### src/rtl/multicycle_ctrl_fsm_pkg.sv
// Shared encodings for the RV32-subset multi-cycle sequencer: opcodes, ALU codes,
// FSM state encoding and the registered control bundle.
package multicycle_ctrl_fsm_pkg;

  localparam logic [6:0] OP_R     = 7'b0110011;
  localparam logic [6:0] OP_IMM   = 7'b0010011;
  localparam logic [6:0] OP_LOAD  = 7'b0000011;
  localparam logic [6:0] OP_STORE = 7'b0100011;
  localparam logic [6:0] OP_LUI   = 7'b0110111;

  localparam logic [2:0] F3_ADD_SUB = 3'b000;
  localparam logic [2:0] F3_SLL     = 3'b001;
  localparam logic [2:0] F3_WORD    = 3'b010;
  localparam logic [2:0] F3_XOR     = 3'b100;
  localparam logic [2:0] F3_AND     = 3'b111;

  localparam logic [6:0] F7_BASE = 7'b0000000;
  localparam logic [6:0] F7_ALT  = 7'b0100000;

  // Wide enough for the largest supported MEM_TIMEOUT (255).
  localparam int TMO_W = 8;

  typedef enum logic [2:0] {
    ALU_ADD = 3'b000,
    ALU_SUB = 3'b001,
    ALU_AND = 3'b010,
    ALU_XOR = 3'b011,
    ALU_SLL = 3'b100
  } alu_op_e;

  typedef enum logic [2:0] {
    ST_IDLE   = 3'd0,
    ST_FETCH  = 3'd1,
    ST_DECODE = 3'd2,
    ST_EXEC   = 3'd3,
    ST_MEM    = 3'd4,
    ST_WB     = 3'd5,
    ST_TRAP   = 3'd6
  } state_e;

  typedef struct packed {
    alu_op_e alu_control;
    logic    wd_src;
    logic    imm_reg;
    logic    alu_src;
    logic    mem_to_reg;
    logic    is_load;
    logic    is_store;
    logic    is_lui;
  } ctrl_t;

endpackage

### src/rtl/multicycle_ctrl_fsm_if.sv
// Sequencer <-> datapath/memory bundle. The sequencer is the master: it consumes
// the instruction fields and ready strobes and drives every control line.
interface multicycle_ctrl_fsm_if #(
  parameter int unsigned CNT_W = 32
);
  logic             run;
  logic [6:0]       opcode;
  logic [2:0]       funct3;
  logic [6:0]       funct7;
  logic             imem_ready;
  logic             dmem_ready;

  logic             imem_req;
  logic             dmem_req;
  logic             ir_write;
  logic             pc_write;
  logic             reg_write;
  logic             mem_write;
  logic [2:0]       alu_control;
  logic             wd_src;
  logic             imm_reg;
  logic             alu_src;
  logic             mem_to_reg;
  logic             busy;
  logic             fault;
  logic [CNT_W-1:0] retire_count;

  modport master (
    input  run, opcode, funct3, funct7, imem_ready, dmem_ready,
    output imem_req, dmem_req, ir_write, pc_write, reg_write, mem_write,
           alu_control, wd_src, imm_reg, alu_src, mem_to_reg,
           busy, fault, retire_count
  );

  modport slave (
    output run, opcode, funct3, funct7, imem_ready, dmem_ready,
    input  imem_req, dmem_req, ir_write, pc_write, reg_write, mem_write,
           alu_control, wd_src, imm_reg, alu_src, mem_to_reg,
           busy, fault, retire_count
  );

endinterface

### src/rtl/multicycle_ctrl_fsm_decoder.sv
// Combinational instruction decoder: opcode/funct3/funct7 -> control bundle plus
// an illegal flag. Illegal encodings return an all-zero bundle.
module multicycle_ctrl_fsm_decoder
  import multicycle_ctrl_fsm_pkg::*;
(
  input  logic [6:0] opcode,
  input  logic [2:0] funct3,
  input  logic [6:0] funct7,
  output ctrl_t      ctrl,
  output logic       illegal
);

  always_comb begin
    // NOTE: defaults first so every path assigns every output; no latches.
    ctrl    = '0;
    illegal = 1'b0;

    case (opcode)
      OP_R: begin
        ctrl.alu_src = 1'b1;
        ctrl.wd_src  = 1'b1;
        if (funct7 == F7_BASE) begin
          case (funct3)
            F3_ADD_SUB: ctrl.alu_control = ALU_ADD;
            F3_AND:     ctrl.alu_control = ALU_AND;
            F3_XOR:     ctrl.alu_control = ALU_XOR;
            F3_SLL:     ctrl.alu_control = ALU_SLL;
            default:    illegal = 1'b1;
          endcase
        end else if (funct7 == F7_ALT && funct3 == F3_ADD_SUB) begin
          ctrl.alu_control = ALU_SUB;
        end else begin
          illegal = 1'b1;
        end
      end

      OP_IMM: begin
        // funct7 carries immediate bits here, so only funct3 qualifies ADDI.
        ctrl.wd_src = 1'b1;
        illegal     = (funct3 != F3_ADD_SUB);
      end

      OP_LOAD: begin
        ctrl.wd_src     = 1'b1;
        ctrl.mem_to_reg = 1'b1;
        ctrl.is_load    = 1'b1;
        illegal         = (funct3 != F3_WORD);
      end

      OP_STORE: begin
        ctrl.wd_src   = 1'b1;
        ctrl.imm_reg  = 1'b1;
        ctrl.is_store = 1'b1;
        illegal       = (funct3 != F3_WORD);
      end

      OP_LUI: begin
        ctrl.is_lui = 1'b1;
      end

      default: illegal = 1'b1;
    endcase

    if (illegal) begin
      ctrl = '0;
    end
  end

endmodule

### src/rtl/multicycle_ctrl_fsm.sv
// Multi-cycle sequencer: steps each instruction through FETCH/DECODE/EXEC/MEM/WB,
// handshakes with wait-state memories, traps on illegal decode or timeout.
module multicycle_ctrl_fsm
  import multicycle_ctrl_fsm_pkg::*;
#(
  parameter int unsigned MEM_TIMEOUT = 15,
  parameter int unsigned CNT_W       = 32
) (
  input  logic                  clk,
  input  logic                  rst,
  multicycle_ctrl_fsm_if.master bus
);

  localparam logic [TMO_W-1:0] TMO_LAST = TMO_W'(MEM_TIMEOUT - 1);

  state_e           state;
  ctrl_t            dec_ctrl;
  ctrl_t            ctrl_q;
  logic             dec_illegal;
  logic [TMO_W-1:0] tmo_cnt;
  logic             tmo_hit;
  logic             imem_req_q;
  logic             dmem_req_q;
  logic             mem_write_q;
  logic             reg_write_q;
  logic             busy_q;
  logic             fault_q;
  logic [CNT_W-1:0] retire_q;
  logic             ir_write;
  logic             pc_write;

  multicycle_ctrl_fsm_decoder u_decoder (
    .opcode  (bus.opcode),
    .funct3  (bus.funct3),
    .funct7  (bus.funct7),
    .ctrl    (dec_ctrl),
    .illegal (dec_illegal)
  );

  // Current wait cycle is the last one allowed; a ready in this cycle still wins.
  assign tmo_hit = (tmo_cnt == TMO_LAST);

  // IR/PC strobes must coincide with the cycle the memory reports ready, so they
  // are qualified by the ready input rather than registered a cycle late.
  assign ir_write = (state == ST_FETCH) && bus.imem_ready;
  assign pc_write = reg_write_q
                 || ((state == ST_MEM) && ctrl_q.is_store && bus.dmem_ready);

  always_ff @(posedge clk) begin
    // NOTE: state and registered outputs use <= so every branch sees pre-edge values.
    if (rst) begin
      state       <= ST_IDLE;
      ctrl_q      <= '0;
      tmo_cnt     <= '0;
      imem_req_q  <= 1'b0;
      dmem_req_q  <= 1'b0;
      mem_write_q <= 1'b0;
      reg_write_q <= 1'b0;
      busy_q      <= 1'b0;
      fault_q     <= 1'b0;
    end else begin
      case (state)
        ST_IDLE: begin
          if (bus.run) begin
            state      <= ST_FETCH;
            imem_req_q <= 1'b1;
            busy_q     <= 1'b1;
            tmo_cnt    <= '0;
          end
        end

        ST_FETCH: begin
          if (bus.imem_ready) begin
            state      <= ST_DECODE;
            imem_req_q <= 1'b0;
          end else if (tmo_hit) begin
            state      <= ST_TRAP;
            imem_req_q <= 1'b0;
            fault_q    <= 1'b1;
          end else begin
            tmo_cnt <= tmo_cnt + TMO_W'(1);
          end
        end

        ST_DECODE: begin
          ctrl_q <= dec_ctrl;
          if (dec_illegal) begin
            state   <= ST_TRAP;
            fault_q <= 1'b1;
          end else if (dec_ctrl.is_lui) begin
            state       <= ST_WB;
            reg_write_q <= 1'b1;
          end else begin
            state <= ST_EXEC;
          end
        end

        ST_EXEC: begin
          if (ctrl_q.is_load || ctrl_q.is_store) begin
            state       <= ST_MEM;
            dmem_req_q  <= 1'b1;
            mem_write_q <= ctrl_q.is_store;
            tmo_cnt     <= '0;
          end else begin
            state       <= ST_WB;
            reg_write_q <= 1'b1;
          end
        end

        ST_MEM: begin
          if (bus.dmem_ready) begin
            dmem_req_q  <= 1'b0;
            mem_write_q <= 1'b0;
            if (ctrl_q.is_load) begin
              state       <= ST_WB;
              reg_write_q <= 1'b1;
            end else if (bus.run) begin
              // Store retires here; continue straight into the next fetch.
              state      <= ST_FETCH;
              imem_req_q <= 1'b1;
              tmo_cnt    <= '0;
            end else begin
              state  <= ST_IDLE;
              busy_q <= 1'b0;
            end
          end else if (tmo_hit) begin
            state       <= ST_TRAP;
            dmem_req_q  <= 1'b0;
            mem_write_q <= 1'b0;
            fault_q     <= 1'b1;
          end else begin
            tmo_cnt <= tmo_cnt + TMO_W'(1);
          end
        end

        ST_WB: begin
          reg_write_q <= 1'b0;
          if (bus.run) begin
            state      <= ST_FETCH;
            imem_req_q <= 1'b1;
            tmo_cnt    <= '0;
          end else begin
            state  <= ST_IDLE;
            busy_q <= 1'b0;
          end
        end

        ST_TRAP: begin
          // Parked until reset; all enables were already dropped on entry.
        end

        default: begin
          state       <= ST_TRAP;
          imem_req_q  <= 1'b0;
          dmem_req_q  <= 1'b0;
          mem_write_q <= 1'b0;
          reg_write_q <= 1'b0;
          busy_q      <= 1'b1;
          fault_q     <= 1'b1;
        end
      endcase
    end
  end

  always_ff @(posedge clk) begin
    if (rst) begin
      retire_q <= '0;
    end else if (pc_write) begin
      retire_q <= retire_q + CNT_W'(1);
    end
  end

  assign bus.imem_req     = imem_req_q;
  assign bus.dmem_req     = dmem_req_q;
  assign bus.ir_write     = ir_write;
  assign bus.pc_write     = pc_write;
  assign bus.reg_write    = reg_write_q;
  assign bus.mem_write    = mem_write_q;
  assign bus.alu_control  = ctrl_q.alu_control;
  assign bus.wd_src       = ctrl_q.wd_src;
  assign bus.imm_reg      = ctrl_q.imm_reg;
  assign bus.alu_src      = ctrl_q.alu_src;
  assign bus.mem_to_reg   = ctrl_q.mem_to_reg;
  assign bus.busy         = busy_q;
  assign bus.fault        = fault_q;
  assign bus.retire_count = retire_q;

endmodule
### src/flat_wrapper.sv
// flat-port wrapper written by rule: the top's interface ports become plain ports
module multicycle_ctrl_fsm_flat import multicycle_ctrl_fsm_pkg::*;
#(
  parameter int unsigned MEM_TIMEOUT = 15,
  parameter int unsigned CNT_W       = 32
)
  (clk, rst, bus_run, bus_opcode, bus_funct3, bus_funct7, bus_imem_ready, bus_dmem_ready, bus_imem_req, bus_dmem_req, bus_ir_write, bus_pc_write, bus_reg_write, bus_mem_write, bus_alu_control, bus_wd_src, bus_imm_reg, bus_alu_src, bus_mem_to_reg, bus_busy, bus_fault, bus_retire_count);
  multicycle_ctrl_fsm_if #(.CNT_W(CNT_W)) bus_i ();
  input  logic clk;
  input  logic rst;
  input wire logic [$bits(bus_i.run)-1:0] bus_run;
  input wire logic [$bits(bus_i.opcode)-1:0] bus_opcode;
  input wire logic [$bits(bus_i.funct3)-1:0] bus_funct3;
  input wire logic [$bits(bus_i.funct7)-1:0] bus_funct7;
  input wire logic [$bits(bus_i.imem_ready)-1:0] bus_imem_ready;
  input wire logic [$bits(bus_i.dmem_ready)-1:0] bus_dmem_ready;
  output wire logic [$bits(bus_i.imem_req)-1:0] bus_imem_req;
  output wire logic [$bits(bus_i.dmem_req)-1:0] bus_dmem_req;
  output wire logic [$bits(bus_i.ir_write)-1:0] bus_ir_write;
  output wire logic [$bits(bus_i.pc_write)-1:0] bus_pc_write;
  output wire logic [$bits(bus_i.reg_write)-1:0] bus_reg_write;
  output wire logic [$bits(bus_i.mem_write)-1:0] bus_mem_write;
  output wire logic [$bits(bus_i.alu_control)-1:0] bus_alu_control;
  output wire logic [$bits(bus_i.wd_src)-1:0] bus_wd_src;
  output wire logic [$bits(bus_i.imm_reg)-1:0] bus_imm_reg;
  output wire logic [$bits(bus_i.alu_src)-1:0] bus_alu_src;
  output wire logic [$bits(bus_i.mem_to_reg)-1:0] bus_mem_to_reg;
  output wire logic [$bits(bus_i.busy)-1:0] bus_busy;
  output wire logic [$bits(bus_i.fault)-1:0] bus_fault;
  output wire logic [$bits(bus_i.retire_count)-1:0] bus_retire_count;
  assign bus_i.run = bus_run;
  assign bus_i.opcode = bus_opcode;
  assign bus_i.funct3 = bus_funct3;
  assign bus_i.funct7 = bus_funct7;
  assign bus_i.imem_ready = bus_imem_ready;
  assign bus_i.dmem_ready = bus_dmem_ready;
  assign bus_imem_req = bus_i.imem_req;
  assign bus_dmem_req = bus_i.dmem_req;
  assign bus_ir_write = bus_i.ir_write;
  assign bus_pc_write = bus_i.pc_write;
  assign bus_reg_write = bus_i.reg_write;
  assign bus_mem_write = bus_i.mem_write;
  assign bus_alu_control = bus_i.alu_control;
  assign bus_wd_src = bus_i.wd_src;
  assign bus_imm_reg = bus_i.imm_reg;
  assign bus_alu_src = bus_i.alu_src;
  assign bus_mem_to_reg = bus_i.mem_to_reg;
  assign bus_busy = bus_i.busy;
  assign bus_fault = bus_i.fault;
  assign bus_retire_count = bus_i.retire_count;
  multicycle_ctrl_fsm #(.MEM_TIMEOUT(MEM_TIMEOUT), .CNT_W(CNT_W)) u_core (.clk(clk), .rst(rst), .bus(bus_i));
endmodule
### config.mk
export PLATFORM = asap7
export DESIGN_NAME = multicycle_ctrl_fsm_flat
export DESIGN_NICKNAME = d
export VERILOG_FILES = /design/src/rtl/multicycle_ctrl_fsm_pkg.sv /design/src/rtl/multicycle_ctrl_fsm_if.sv /design/src/rtl/multicycle_ctrl_fsm_decoder.sv /design/src/rtl/multicycle_ctrl_fsm.sv /design/src/flat_wrapper.sv
export SDC_FILE = /design/constraint.sdc
export NUM_CORES = 1
export LEC_CHECK = 0
export BUFFER_PORTS_ARGS = -buffer_cell BUFx2_ASAP7_75t_R
export CAP_MARGIN = 30
export CORE_MARGIN = 1.2
export CORE_UTILIZATION = 52
export CORNER = WC
export DETAILED_ROUTE_END_ITERATION = 8
export PLACE_DENSITY = 0.77
export REMOVE_ABC_BUFFERS = 1
export SETUP_SLACK_MARGIN = 20.0
export SLEW_MARGIN = 20
export SYNTH_ARGS = -nofsm -noshare
export SYNTH_HDL_FRONTEND = slang
export SYNTH_HIERARCHICAL = 1
export SYNTH_MINIMUM_KEEP_SIZE = 0
export SYNTH_SLANG_ARGS = --single-unit
### constraint.sdc
# times in ps, capacitances in fF
create_clock -name clk -period 470 [get_ports clk]
set_clock_uncertainty 5 [all_clocks]
set_input_delay 23.5 -clock clk [delete_from_list [all_inputs] [get_ports clk]]
set_output_delay 23.5 -clock clk [all_outputs]
set_load 3 [all_outputs]
### asap7_excerpts/config.mk
# From asap7/config.mk (excerpt)
# A value set with ?= is a default, which the design's own settings replace.
export DONT_USE_CELLS          = *x1p*_ASAP7* *xp*_ASAP7*
export DONT_USE_CELLS          += SDF* ICG*
export PLACE_DENSITY ?= 0.60
export MIN_ROUTING_LAYER       ?= M2
export MIN_CLK_ROUTING_LAYER   ?= M4
export MAX_ROUTING_LAYER       ?= M7
### asap7_excerpts/tech.lef
# From asap7/lef/asap7_tech_1x_201209.lef (excerpt)
LAYER M1
  TYPE ROUTING ;
  DIRECTION VERTICAL ;
  PITCH 0.036 ;
  WIDTH 0.018 ;
END M1
LAYER M2
  TYPE ROUTING ;
  DIRECTION HORIZONTAL ;
  WIDTH 0.018 ;
  PITCH 0.045 0.036 ;
END M2
LAYER M3
  TYPE ROUTING ;
  DIRECTION VERTICAL ;
  PITCH 0.036 ;
  WIDTH 0.018 ;
END M3
LAYER M4
  TYPE ROUTING ;
  DIRECTION HORIZONTAL ;
  PITCH 0.048 ;
  WIDTH 0.024 ;
END M4
LAYER M5
  TYPE ROUTING ;
  DIRECTION VERTICAL ;
  PITCH 0.048 ;
  WIDTH 0.024 ;
END M5
LAYER M6
  TYPE ROUTING ;
  DIRECTION HORIZONTAL ;
  PITCH 0.064 ;
  WIDTH 0.032 ;
END M6
LAYER M7
  TYPE ROUTING ;
  DIRECTION VERTICAL ;
  PITCH 0.064 ;
  WIDTH 0.032 ;
  TYPE ROUTING ;
  DIRECTION VERTICAL ;
END M7
# From asap7/lef/asap7sc7p5t_28_R_1x_220121a.lef (excerpt)
SITE asap7sc7p5t
  CLASS CORE ;
  SIZE 0.054 BY 0.270 ;
END asap7sc7p5t
### asap7_excerpts/setRC.tcl
# From asap7/setRC.tcl (excerpt)
# Resistance in kohm and capacitance in fF, per um of wire. Final timing uses extracted values instead.
set_layer_rc -layer M2 -resistance 4.62311E-02 -capacitance 1.84542E-01
set_layer_rc -layer M3 -resistance 3.63251E-02 -capacitance 1.53955E-01
set_layer_rc -layer M4 -resistance 2.03083E-02 -capacitance 1.89434E-01
set_layer_rc -layer M5 -resistance 1.93005E-02 -capacitance 1.71593E-01
set_layer_rc -layer M6 -resistance 1.18619E-02 -capacitance 1.76146E-01
set_layer_rc -layer M7 -resistance 1.25311E-02 -capacitance 1.47030E-01
set_wire_rc -signal -resistance 3.23151E-02 -capacitance 1.73323E-01
set_wire_rc -clock -resistance 5.13971E-02 -capacitance 1.44549E-01
### asap7_excerpts/cells.lib
/* Parts of the Liberty data used for synthesis and timing (excerpt, values as in the source). It
   holds, for a selection of cell families, the type with the most instances after synthesis of the
   first run. It also covers part of the worst setup path after synthesis of the first run. Some of
   that path's arcs have their delay table, with only the index points near the path's slews and
   loads. Of an arc's conditions, only those that set its delay on the path are kept. All files have
   the units and conditions of the first. Everything else is left out. */
/* asap7/lib/NLDM/asap7sc7p5t_AO_RVT_SS_nldm_211120.lib.gz */
library (asap7sc7p5t_AO_RVT_SS_nldm_211120) {
  delay_model : table_lookup;
  capacitive_load_unit (1,ff);
  leakage_power_unit : "1pW";
  time_unit : "1ps";
  voltage_unit : "1V";
  nom_temperature : 100;
  nom_voltage : 0.63;
  operating_conditions (PVT_0P63V_100C) {
    process : 1;
    temperature : 100;
    voltage : 0.63;
  }
  lu_table_template (delay_template_7x7_x1) {
    variable_1 : input_net_transition;
    variable_2 : total_output_net_capacitance;
  }
  cell (AOI221x1_ASAP7_75t_R) {
    area : 0.20412;
    pin (Y) {
      direction : output;
      function : "(!A1 * !B1 * !C) + (!A1 * !B2 * !C) + (!A2 * !B1 * !C) + (!A2 * !B2 * !C)";
      max_capacitance : 46.08;
      timing () {
        related_pin : "B1";
        timing_sense : negative_unate;
        timing_type : combinational;
        when : "(A1 * !A2 * B2 * !C)";
        cell_rise (delay_template_7x7_x1) {
          index_1 ("20, 40");
          index_2 ("0.72, 1.44, 2.88");
          values ( \
            "23.0337, 30.0421, 43.8087", \
            "26.9578, 34.6267, 48.4368" \
          );
        }
      }
    }
    pin (A1) {
      direction : input;
      capacitance : 0.820883;
    }
    pin (A2) {
      direction : input;
      capacitance : 0.775728;
    }
    pin (B1) {
      direction : input;
      capacitance : 0.822134;
    }
    pin (B2) {
      direction : input;
      capacitance : 0.782233;
    }
    pin (C) {
      direction : input;
      capacitance : 0.816621;
    }
  }
}
/* asap7/lib/NLDM/asap7sc7p5t_INVBUF_RVT_SS_nldm_220122.lib.gz */
library (asap7sc7p5t_INVBUF_RVT_SS_nldm_211120) {
  lu_table_template (delay_template_7x7_x1) {
    variable_1 : input_net_transition;
    variable_2 : total_output_net_capacitance;
  }
  cell (BUFx6f_ASAP7_75t_R) {
    area : 0.1458;
    pin (Y) {
      direction : output;
      function : "A";
      max_capacitance : 184.32;
      timing () {
        related_pin : "A";
        timing_sense : positive_unate;
        timing_type : combinational;
        cell_fall (delay_template_7x7_x1) {
          index_1 ("20, 40");
          index_2 ("2.88, 5.76");
          values ( \
            "28.8082, 32.1925", \
            "35.6888, 39.0962" \
          );
        }
      }
    }
    pin (A) {
      direction : input;
      capacitance : 1.11924;
    }
  }
  cell (INVx1_ASAP7_75t_R) {
    area : 0.04374;
    leakage_power () {
      value : 707.158;
    }
    pin (Y) {
      direction : output;
      function : "!A";
      max_capacitance : 46.08;
    }
    pin (A) {
      direction : input;
      capacitance : 0.578766;
    }
  }
}
/* asap7/lib/NLDM/asap7sc7p5t_SEQ_RVT_SS_nldm_220123.lib */
library (asap7sc7p5t_SEQ_RVT_SS_nldm_220123) {
  lu_table_template (delay_template_7x7) {
    variable_1 : input_net_transition;
    variable_2 : total_output_net_capacitance;
  }
  cell (DFFHQNx1_ASAP7_75t_R) {
    area : 0.2916;
    leakage_power () {
      value : 3148.24;
    }
    pin (QN) {
      direction : output;
      function : "IQN";
      max_capacitance : 46.08;
      timing () {
        related_pin : "CLK";
        timing_sense : non_unate;
        timing_type : rising_edge;
        cell_fall (delay_template_7x7) {
          index_1 ("5, 10");
          index_2 ("1.44, 2.88, 5.76, 11.52");
          values ( \
            "77.2515, 90.3294, 109.369, 140.568", \
            "79.0601, 92.1511, 111.196, 142.39" \
          );
        }
      }
    }
    pin (CLK) {
      direction : input;
      capacitance : 0.446638;
    }
    pin (D) {
      direction : input;
      capacitance : 0.524726;
    }
    ff (IQN,IQNN) {
      clocked_on : "CLK";
      next_state : "!D";
    }
  }
}
/* asap7/lib/NLDM/asap7sc7p5t_SIMPLE_RVT_SS_nldm_211120.lib.gz */
library (asap7sc7p5t_SIMPLE_RVT_SS_nldm_211120) {
  lu_table_template (delay_template_7x7_x1) {
    variable_1 : input_net_transition;
    variable_2 : total_output_net_capacitance;
  }
  cell (OR3x1_ASAP7_75t_R) {
    area : 0.08748;
    leakage_power () {
      value : 1201.74;
    }
    pin (Y) {
      direction : output;
      function : "(A) + (B) + (C)";
      max_capacitance : 46.08;
      timing () {
        related_pin : "B";
        timing_sense : positive_unate;
        timing_type : combinational;
        cell_fall (delay_template_7x7_x1) {
          index_1 ("20, 40");
          index_2 ("0.72, 1.44");
          values ( \
            "45.6194, 51.1394", \
            "49.9718, 55.5064" \
          );
        }
      }
      timing () {
        related_pin : "C";
        timing_sense : positive_unate;
        timing_type : combinational;
        cell_fall (delay_template_7x7_x1) {
          index_1 ("5, 10, 20, 40");
          index_2 ("0.72, 1.44");
          values ( \
            "43.1336, 48.6578", \
            "44.2832, 49.8127", \
            "46.2898, 51.8108", \
            "49.9615, 55.4759" \
          );
        }
      }
    }
    pin (A) {
      direction : input;
      capacitance : 0.549179;
    }
    pin (B) {
      direction : input;
      capacitance : 0.510903;
    }
    pin (C) {
      direction : input;
      capacitance : 0.511424;
    }
  }
  cell (OR3x2_ASAP7_75t_R) {
    area : 0.10206;
    pin (Y) {
      direction : output;
      function : "(A) + (B) + (C)";
      max_capacitance : 92.16;
      timing () {
        related_pin : "C";
        timing_sense : positive_unate;
        timing_type : combinational;
        cell_fall (delay_template_7x7_x1) {
          index_1 ("10, 20");
          index_2 ("2.88, 5.76");
          values ( \
            "61.8733, 71.9907", \
            "63.8102, 73.986" \
          );
        }
      }
    }
    pin (A) {
      direction : input;
      capacitance : 0.54974;
    }
    pin (B) {
      direction : input;
      capacitance : 0.50876;
    }
    pin (C) {
      direction : input;
      capacitance : 0.538296;
    }
  }
  cell (OR4x1_ASAP7_75t_R) {
    area : 0.10206;
    pin (Y) {
      direction : output;
      function : "(A) + (B) + (C) + (D)";
      max_capacitance : 46.08;
      timing () {
        related_pin : "A";
        timing_sense : positive_unate;
        timing_type : combinational;
        cell_fall (delay_template_7x7_x1) {
          index_1 ("20, 40, 80");
          index_2 ("0.72, 1.44, 2.88");
          values ( \
            "52.3696, 58.6737, 68.78", \
            "57.2389, 63.5329, 73.6193", \
            "67.2633, 73.7112, 83.9587" \
          );
        }
      }
    }
    pin (A) {
      direction : input;
      capacitance : 0.553988;
    }
    pin (B) {
      direction : input;
      capacitance : 0.50988;
    }
    pin (C) {
      direction : input;
      capacitance : 0.505853;
    }
    pin (D) {
      direction : input;
      capacitance : 0.524946;
    }
  }
}
# Use of the excerpt's cells after synthesis of the first run
# synth_cells_by_type
cell_type,n,area_um2
INVx1,70,3.062
DFFHQNx1,58,16.913
OR3x1,31,2.712
OR4x1,8,0.816
BUFx6f,3,0.437
AOI221x1,2,0.408
OR3x2,1,0.102
other types (37),253,26.084
all cells,426,50.534

# Worst setup path after synthesis of the first run, arc by arc
# Ideal clock, no wire load.
# synth_path_start
kind,register to register
launch_clk_at_ps,0.0
# synth_path_arcs
cell_type,pins,edges,input_slew_ps,output_load_fF,arc_delay_ps,t_out_ps
DFFHQNx1,CLK to QN,rise to fall,0.0,3.40,91.9,91.9
OR4x1,A to Y,fall to fall,59.8,1.51,69.0,161.0
OR3x1,B to Y,fall to fall,31.4,1.12,51.1,212.1
BUFx6f,A to Y,fall to fall,22.9,5.66,33.1,245.2
OR3x1,C to Y,fall to fall,17.0,0.54,44.3,289.5
OR3x2,C to Y,fall to fall,18.0,4.15,67.9,357.4
OR3x1,C to Y,fall to fall,37.1,1.32,54.0,411.4
AOI221x1,B1 to Y,fall to rise,25.0,0.52,22.1,433.5
# synth_path_end
t_arrival_ps,433.5
required_time_ps,435.2
setup_slack_ps,1.7

==> run summary, run 1 <==
GPL Wtd Cong = 0.5232
Net count, final = 529
Vias in the first global route = 3,706
Ant diodes = 0
FP Rows = 35
Finished Cell Area = 58.96 sq um
Worst-case clock buffer depth = 2
Drt first pass iters = 4
Worst EP arrival = 511 ps
WS Path Type = reg -> reg
Initial Util = 54.71%
Final setup viols = 0
Filler instances = 504
M2 wire length = 386 um
Sink Count = 58
M4 WL = 94 um
Depth of the most critical reg-to-reg path = 6
Delay-heaviest family, CP = simple AND/OR/NAND/NOR gates
Routed Wire Length = 968 um
Gr ovfl total = 0
Reg clk slew, reported paths = 50 ps
Worst Path Buf+Inv = 0
Hpwl dp = 726.4 um
Core ar. = 92.36 sq um
Total CTS buffers = 9
Status = complete, no violations
Max_cap viols = 0
Highest routed metal layer = M5
Leak pwr = 806.8 nW
Post-synthesis instance total = 426
H-Tree Depth = 3
Die Ht = 12.26 um
Largest net degree at the start of global routing = 39
Req. time, crit path = 537 ps
CTS tree = done
Critical path cell sequence = OR4x1 > OR3x1 > OR3x1 > OR3x2 > OR3x1 > AOI221x1
Levels on crit path = 6
Slew @ Worst Pin = 150.9 ps
Synth top area share = 33.47%
Cell with the most instances after synthesis = INVx1
Crit path capture type = flip-flop
Pins over their slew limit = 0
Area after DPL = 56.22 sq um
Hold depth = 4
Post-place setup slack = 17.67 ps
DRT antenna net count = 0
Most used cell, CP = OR3x1
Number of library cell types mapped by synthesis = 44
DR vias/cell = 6.706
Max FFs per register = 32
Worst setup SP type = flip-flop
DR vias = 3,903
Post-Syn Area per Cell = 0.1186 sq um
Relative slew slack = 52.83%
Area contributors post-synth = DFFHQNx1 (33%), OA211x2 (6.2%), INVx1 (6.1%)
Port Buf Inserts = 68
Die width = 12.26 um
Layout cell share with drive strength beyond 1 = 42.77%
CTS root buf = BUFx2
Post-synth top area cell = DFFHQNx1
Die footprint = 150.3 sq um
Total Power = 0.0002778 W
Synthesis warning total = 34
Final period utilization = 94.43%
Seq/Total Area, Yosys = 33.47%
IO Count = 69
Slowest CP cell = DFFHQNx1
VDD IR-drop max = 1.552 mV
Wire per inst = 1.663 um
Ys flop type = DFFHQNx1
WL M3 = 460 um
Yosys reg bits = 58
Async set or reset register ratio after synthesis = 0%
Total track usage = 8.051%
Setup WS post-layout = 26.18 ps
Remaining DRCs = 0
CP Max Fanout = 6
Synthesized cell area = 50.53 sq um
Min Tclk post-route = 443.8 ps
Hold Path Class = in -> reg
Worst reg-to-reg setup slack = 26 ps
Layout overhead on the synthesized area = 16.68%
DRT iter0 DRCs = 130
Slowest stage delay, CP = 92 ps
Synth cell count leaders = INVx1 (70), DFFHQNx1 (58), BUFx2 (31), OR3x1 (31), OA211x2 (27)
Clock Latency Late Sink = 95 ps
RSZ-0062 raised after global routing = true
P per Cell Area = 4712 nW/um^2
Fin. Hold Viols = 0
Max Clk Rate = 2253 MHz
First-pass GRT wire length = 1630 um
-- routing by layer --
metal,vias to the layer above,global-route usage (%)
M7,-,0
M6,0,0
M5,0,2.769
M4,36,3.007
M3,214,15.40
M2,2055,18.13
M1,1598,-
-- layout make-up --
cell class                 instances  area, sq um  area share [%]
inverter                          71        3.149           5.341
sequential                        58        16.91           28.68
clock inverter                     3       0.2187          0.3709
tap                               70        2.041           3.462
timing repair buffer             113        8.325           14.12
clock buffer                      13        1.400           2.374
multi-input combinational        254        26.91           45.65
-- final timing paths --
check / endpoint / from
max: u_core/bus.retire_count[27] / u_core/bus.retire_count[17]
min: u_core/bus.dmem_req / rst
max reg2reg: u_core/bus.retire_count[27] / u_core/bus.retire_count[17]
min reg2reg: u_core/bus.fault / u_core/bus.fault
-- report_power, final --
group          internal (W)  leakage [nW]  switching (W)
clock             0.0000414          26.3      0.0000441
sequential         0.000124           148     0.00000408
combinational     0.0000308           632      0.0000332
-- worst register-to-register path, stage by stage (launching register included) --
cell and delay (ps):
DFFHQNx1 92, OR4x1 73, OR3x1 54, OR3x1 48
OR3x2 67, OR3x1 57, AOI221x1 24
-- metrics by stage --
stage	utilization (%)	TNS, ps	std cells	hold WS [ps]
floorplan	-	-1246	383	9.822
global placement	60.87	0	553	73.98
detailed placement	60.87	0	553	76.59
CTS	63.17	0	575	0.1003
global route	63.84	0	582	8.342
finish	63.84	0	582	10.87
-- placed cells by master (no fill, tap or decap), types with 3 or more instances in the layout --
master,Yosys,final
BUFx2,31,117
INVx1,70,68
DFFHQNx1,58,58
OR3x1,31,31
OA211x2,27,27
NAND2x1,23,23
AND3x1,21,21
OAI21x1,19,19
AO21x1,18,17
AND2x2,14,14
NOR2x1,14,14
OA21x2,12,12
OR2x2,9,8
OR4x1,8,8
AOI21x1,6,6
BUFx3,7,6
AND4x2,6,6
AOI211x1,5,5
XNOR2x2,5,5
AND5x1,4,4
AND4x1,4,4
OR5x1,4,4
INVx3,0,3
OR4x2,3,3
INVx2,1,3
-- repair_timing --
item	in CTS	in global routing
setup buffers	2	4
gates resized for setup	4	4
pin swaps	0	3
gates cloned	0	0
endpoints found under the setup margin	9	13
hold endpoints to repair	10	4
hold buffers	4	3
-- cell families (layout without fill, tap and decap cells) --
logic type,after synthesis,after routing,synth area share (%)
DFF,58,58,33.47
buffers and inverters,114,200,13.47
xor gates and xnor gates,7,7,2.250
AOI/OAI and AO/OA,96,96,22.13
and+or+nand+nor,150,150,28.42
adders and majority gates,1,1,0.2597
Power figures use the tool's default switching activity.
==> run 2: changes to the inputs <==
--- a/config.mk
+++ b/config.mk
@@ -7,7 +7,7 @@
 export LEC_CHECK = 0
 export BUFFER_PORTS_ARGS = -buffer_cell BUFx2_ASAP7_75t_R
 export CAP_MARGIN = 30
-export CORE_MARGIN = 1.2
+export CORE_MARGIN = 1.5
 export CORE_UTILIZATION = 52
 export CORNER = WC
 export DETAILED_ROUTE_END_ITERATION = 8
==> run 2 against run 1 <==
  * Design area is 0.40% lower
  * Final cell count stayed put
  * Sequential power hardly changed
  * First-iteration DRC count is 33% higher
  * Routed wire length is 1.3% higher
  * Clock power is 13% lower
  * Combinational power is 2% higher
  * Non-clock buffer count is 2 lower
  * Power is 3.4% lower
  * Critical endpoint unchanged
==> run summary, run 2 (same netlist as run 1, synthesis figures left out) <==
Leading cell type in the layout, fill and taps excluded = BUFx2
Core ar. = 95.53 sq um
Total Power = 0.0002684 W
Final setup TNS = 0 ps
Sequential power share = 47.7%
First-pass GRT wire length = 1633 um
Hold endpoint = u_core/state[2]
Clock network fraction of total power = 27.8%
Wire per inst = 1.686 um
Vias in the first global route = 3,743
Final period utilization = 94.00%
Fin. Hold Viols = 0
Die Ht = 12.86 um
CP Max Fanout = 6
Max Clk Rate = 2263 MHz
Largest net degree at the start of global routing = 25
Post-place setup slack = 21.77 ps
VDD IR-drop max = 1.809 mV
Routed Wire Length = 981 um
Req. time, crit path = 535 ps
FP Rows = 36
DR vias/cell = 6.668
Die footprint = 165.3 sq um
Layout Cells excl Fill = 582
Worst r2r src = u_core/bus.retire_count[18]
Worst-case clock buffer depth = 2
Worst reg-to-reg setup slack = 28 ps
Setup WS post-layout = 28.19 ps
Status = complete, no violations
IO Count = 69
GPL Wtd Cong = 0.5121
Reg clk slew, reported paths = 47 ps
M4 WL = 96 um
Hpwl dp = 755.3 um
Min Tclk post-route = 441.8 ps
Gr ovfl total = 0
DR vias = 3,881
Ant diodes = 0
Port Buf Inserts = 68
Slew @ Worst Pin = 120.6 ps
Highest routed metal layer = M5
Commonest cells after routing, fill and taps aside = BUFx2 (117), INVx1 (68), DFFHQNx1 (58)
Die width = 12.86 um
RSZ-0062 raised after global routing = true
Worst setup SP type = flip-flop
CTS root buf = BUFx2
WS Path Type = reg -> reg
Min-Delay Startpoint = rst
WL M3 = 491 um
Max FFs per register = 32
P per Cell Area = 4570 nW/um^2
DRT iter0 DRCs = 173
R2R Path End = u_core/bus.retire_count[27]
Final setup viols = 0
Leak pwr = 798.9 nW
Clock Latency Late Sink = 94 ps
Sink Count = 58
Worst EP arrival = 507 ps
Crit path capture type = flip-flop
Relative slew slack = 62.30%
Switching Share = 30.04%
Net Switching = 0.00008062 W
Hold Path Class = in -> reg
Drt first pass iters = 4
Int Pwr = 0.0001869 W
Total CTS buffers = 9
Layout cell share with drive strength beyond 1 = 42.55%
Layout overhead on the synthesized area = 16.22%
Net count, final = 527
M2 wire length = 370 um
Depth of the most critical reg-to-reg path = 6
H-Tree Depth = 3
CTS tree = done
Post-Route Utilization = 61.48%
Pins over their slew limit = 0
Initial Util = 52.90%
Inst Count DP = 556
Max_cap viols = 0
Total track usage = 7.314%
Hold depth = 4
Remaining DRCs = 0
DRT antenna net count = 0
Comb power frac = 24.5%
## run 2: cell type report
| cell class | instances | area [sq um] |
|---|---|---|
| Clock buffer | 13 | 1.166 |
| Sequential cell | 58 | 16.91 |
| Inverter | 71 | 3.149 |
| Clock inverter | 3 | 0.2479 |
| Tap cell | 72 | 2.100 |
| Fill cell | 514 | 36.80 |
| Timing Repair Buffer | 111 | 8.238 |
| Multi-Input combinational cell | 254 | 26.91 |
## run 2: worst max-delay path by stage
| stage | start | to | cells after the start |
|---|---|---|---|
| finish | u_core/bus.retire_count[18] | u_core/bus.retire_count[27] | 6 |
| global route | u_core/state[1] | u_core/tmo_cnt[2] | 7 |
| CTS | u_core/state[0] | u_core/bus.retire_count[21] | 6 |
| detailed placement | bus_funct3[1] | u_core/bus.reg_write | 10 |
| global placement | bus_funct3[1] | u_core/bus.reg_write | 10 |
| floorplan | u_core/state[2] | u_core/tmo_cnt[6] | 6 |
## run 2: metal layers
metal | up-vias | GRT usage [%]
M1 | 1594 | -
M2 | 2054 | 15.23
M3 | 202 | 15.03
M4 | 31 | 3.080
M5 | 0 | 2.202
M6 | 0 | 0
M7 | - | 0
## run 2: power by group through the flow
stage,Sequential (W),Clock (W),Combinational [W]
6_report,0.000128,0.0000747,0.0000657
2_1_floorplan,0.000135,0,0.0000435
4_1_cts,0.000128,0.0000754,0.0000646
3_5_place_dp,0.000133,0,0.0000637
3_3_place_gp,0.000133,0,0.0000633
5_1_grt,0.000128,0.0000796,0.0000691
## run 2: through the flow
stage	instance area [sq um]	hold WS [ps]
floorplan	46.85	9.822
global placement	56.38	74.50
detailed placement	56.38	75.70
CTS	58.13	2.226
global route	58.73	3.946
finish	58.73	11.05
## run 2: worst max-delay path, cell delays in order, from the launching register on
cell and delay [ps]:
DFFHQNx1 103, OR4x1 63, OR3x1 52, OR3x1 46, OR3x2 70, OR3x1 56, AOI221x1 25
## run 2: repair_timing
item | 4_1_cts | 5_1_grt
setup buffers | 0 | 3
hold buffers | 4 | 3
setup endpoints to repair | 4 | 20
resized for setup | 2 | 6
endpoints found under the hold margin | 9 | 3
==> run 3: changes to the inputs <==
--- a/config.mk
+++ b/config.mk
@@ -8,15 +8,13 @@
 export BUFFER_PORTS_ARGS = -buffer_cell BUFx2_ASAP7_75t_R
 export CAP_MARGIN = 30
 export CORE_MARGIN = 1.5
-export CORE_UTILIZATION = 52
+export CORE_UTILIZATION = 51
 export CORNER = WC
 export DETAILED_ROUTE_END_ITERATION = 8
-export PLACE_DENSITY = 0.77
+export PLACE_DENSITY = 0.76
 export REMOVE_ABC_BUFFERS = 1
 export SETUP_SLACK_MARGIN = 20.0
 export SLEW_MARGIN = 20
 export SYNTH_ARGS = -nofsm -noshare
 export SYNTH_HDL_FRONTEND = slang
-export SYNTH_HIERARCHICAL = 1
-export SYNTH_MINIMUM_KEEP_SIZE = 0
 export SYNTH_SLANG_ARGS = --single-unit
==> run 3 against run 2 <==
  * Final cell count up 1.7%
  * Design area hardly changed
  * First-iteration DRC count decreased by 34%
  * Synthesized area fell by 2.4%
  * Critical endpoint is now u_core.bus.retire_count[7]
  * Via count rose by 2.8%
  * Maximum frequency shrank 1.4%
  * Synthesized cell count did not move
  * Power decreased by 19%
  * Largest cell class unchanged
  * Core utilization rose by 2.0 points
  * Global-route usage is 0.32 points lower
==> run summary, run 3 <==
M4 WL = 95 um
R2R Path End = u_core.bus.retire_count[7]
Largest net degree at the start of global routing = 28
Final period utilization = 95.36%
Synthesized cell area = 49.31 sq um
Routed Wire Length = 988 um
Hold Worst Slack = 6.262 ps
Filler instances = 519
M2 wire length = 385 um
Worst reg-to-reg setup slack = 22 ps
Layout overhead on the synthesized area = 18.98%
P per Cell Area = 3716 nW/um^2
IO Count = 69
CTS root buf = BUFx2
Port Buf Inserts = 68
Crit path to = u_core.bus.retire_count[7]
Net count, final = 543
Post-place setup slack = 23.41 ps
Total Power = 0.0002180 W
Max Clk Rate = 2231 MHz
Die width = 12.83 um
Synth top area share = 33.12%
Gr ovfl total = 0
DR vias/cell = 6.738
Final setup viols = 0
Pins over their slew limit = 0
Leak pwr = 781.1 nW
GPL Wtd Cong = 0.5272
Slowest CP cell = DFFHQNx1
Seq/Total Area, Yosys = 33.12%
Synth cell count leaders = INVx1 (76), DFFHQNx1 (56), OR3x1 (33)
Worst-case clock buffer depth = 2
Clock Latency Late Sink = 91 ps
Number of library cell types mapped by synthesis = 34
Total CTS buffers = 5
Hpwl dp = 773.6 um
Slowest stage delay, CP = 111 ps
Vias in the first global route = 3,610
Post-synth top area cell = DFFHQNx1
Remaining DRCs = 0
H-Tree Depth = 2
FP Rows = 35
Relative slew slack = 54.79%
Yosys reg bits = 56
DRT iter0 DRCs = 114
Max_cap viols = 0
Sink Count = 56
First-pass GRT wire length = 1575 um
Wire per inst = 1.669 um
CTS tree = done
Setup WS post-layout = 21.80 ps
Worst EP arrival = 511 ps
Commonest cells after routing, fill and taps aside = BUFx2 (118), INVx1 (75), DFFHQNx1 (56)
Total track usage = 6.998%
Min Tclk post-route = 448.2 ps
VDD IR-drop max = 1.417 mV
Worst setup SP type = flip-flop
Ant diodes = 0
Area contributors post-synth = DFFHQNx1 (33%), INVx1 (6.7%), OR3x1 (5.9%)
Hold Path Class = in -> reg
Synthesis warning total = 1
Critical path origin = u_core.state[0]
Core ar. = 92.36 sq um
Leading cell type in the layout, fill and taps excluded = BUFx2
Hold depth = 4
Fin. Hold Viols = 0
Slew @ Worst Pin = 144.7 ps
Die Ht = 12.83 um
Layout cell share with drive strength beyond 1 = 36.40%
Post-synthesis instance total = 426
Status = complete, no violations
Reg clk slew, reported paths = 76 ps
Crit path capture type = flip-flop
RSZ-0062 raised after global routing = true
Depth of the most critical reg-to-reg path = 7
Drt first pass iters = 4
CP Max Fanout = 11
Cell with the most instances after synthesis = INVx1
Async set or reset register ratio after synthesis = 0%
Post-Syn Area per Cell = 0.1158 sq um
WS Path Type = reg -> reg
Initial Util = 53.39%
Final setup TNS = 0 ps
Critical path cell sequence = INVx4 > OR5x1 > AO21x2 > BUFx4f > OR4x1 > NAND2x1 > AND3x1
Die footprint = 164.7 sq um
WL M3 = 488 um
Worst r2r src = u_core.state[0]
Max FFs per register = 32
DR vias = 3,989
Req. time, crit path = 533 ps
Ys flop type = DFFHQNx1
DRT antenna net count = 0
[run 3: cell types whose count changed after synthesis, sizes merged, moves of 5 or more]
cell,before,now
NOR2,14,21
AO22,1,6
INV,71,77
AND2,15,9
OR2,11,18
AND3,23,30
OAI21,19,10
BUF,43,30
OA211,27,11
AO21,18,27
[run 3: cells by family (layout without fill, tap and decap cells)]
group | count (synthesis) | count (layout) | synth area share [%]
compound gates | 92 | 92 | 22.35
xor+xnor | 5 | 5 | 1.626
buf+inv | 107 | 203 | 11.95
flops | 56 | 56 | 33.12
simple gates | 166 | 166 | 30.96
[run 3: worst max-delay path, delay by kind of cell (launching register included)]
family / cells / cell delay [ps]
simple gates: 4 / 196
flops: 1 / 111
buf+inv: 2 / 60
compound gates: 1 / 55
[run 3: through the flow]
stage,std cells,instance area (sq um),utilization [%]
after floorplan,396,46.83,-
after global placement,560,55.84,60.46
after detailed placement,560,55.84,60.46
after CTS,585,58.10,62.90
after global routing,592,58.67,63.52
final,592,58.67,63.52
[run 3: cell type report]
class                           instances  area (sq um)  share of cell area [%]
Tap cell                               70         2.041                   3.479
Multi-Input combinational cell        263         27.12                   46.22
Sequential cell                        56         16.33                   27.83
Inverter                               77         3.426                   5.840
Clock buffer                            7        0.8748                   1.491
Timing Repair Buffer                  118         8.777                   14.96
Clock inverter                          1        0.1021                  0.1740
[run 3: worst min-delay path by stage]
| stage | end | start | slack, ps |
|---|---|---|---|
| final | u_core.bus.alu_control[1] | bus_funct3[2] | 6 |
| after CTS | u_core.bus.alu_control[1] | bus_funct3[2] | 2 |
| after global placement | u_core.bus.alu_control[2] | bus_funct3[1] | 81 |
| after detailed placement | u_core.bus.wd_src | u_core.bus.wd_src | 83 |
| after global routing | u_core.bus.alu_control[1] | bus_funct3[2] | 0.7 |
| after floorplan | u_core.bus.alu_control[2] | rst | 10 |
[run 3: where the power goes]
group,internal [W],switching [W]
clock,0.0000283,0.0000358
sequential,0.000114,0.00000146
combinational,0.0000184,0.0000194
[run 3: timing repair]
| action | CTS | global route |
|---|---|---|
| cloned | 0 | 1 |
| setup buffers | 3 | 6 |
| endpoints found under the setup margin | 5 | 12 |
| pin swaps | 0 | 1 |
| hold endpoints to repair | 18 | 0 |
| hold buffers | 14 | 0 |
| resized for setup | 2 | 3 |
[run 3: metal layers]
metal,vias up,part of all wire (%),global-route usage [%]
M7,-,0,0
M6,0,0,0
M5,0,1.9,1.268
M4,31,9.6,2.443
M3,222,49,14.88
M2,2092,39,15.21
M1,1644,-,-
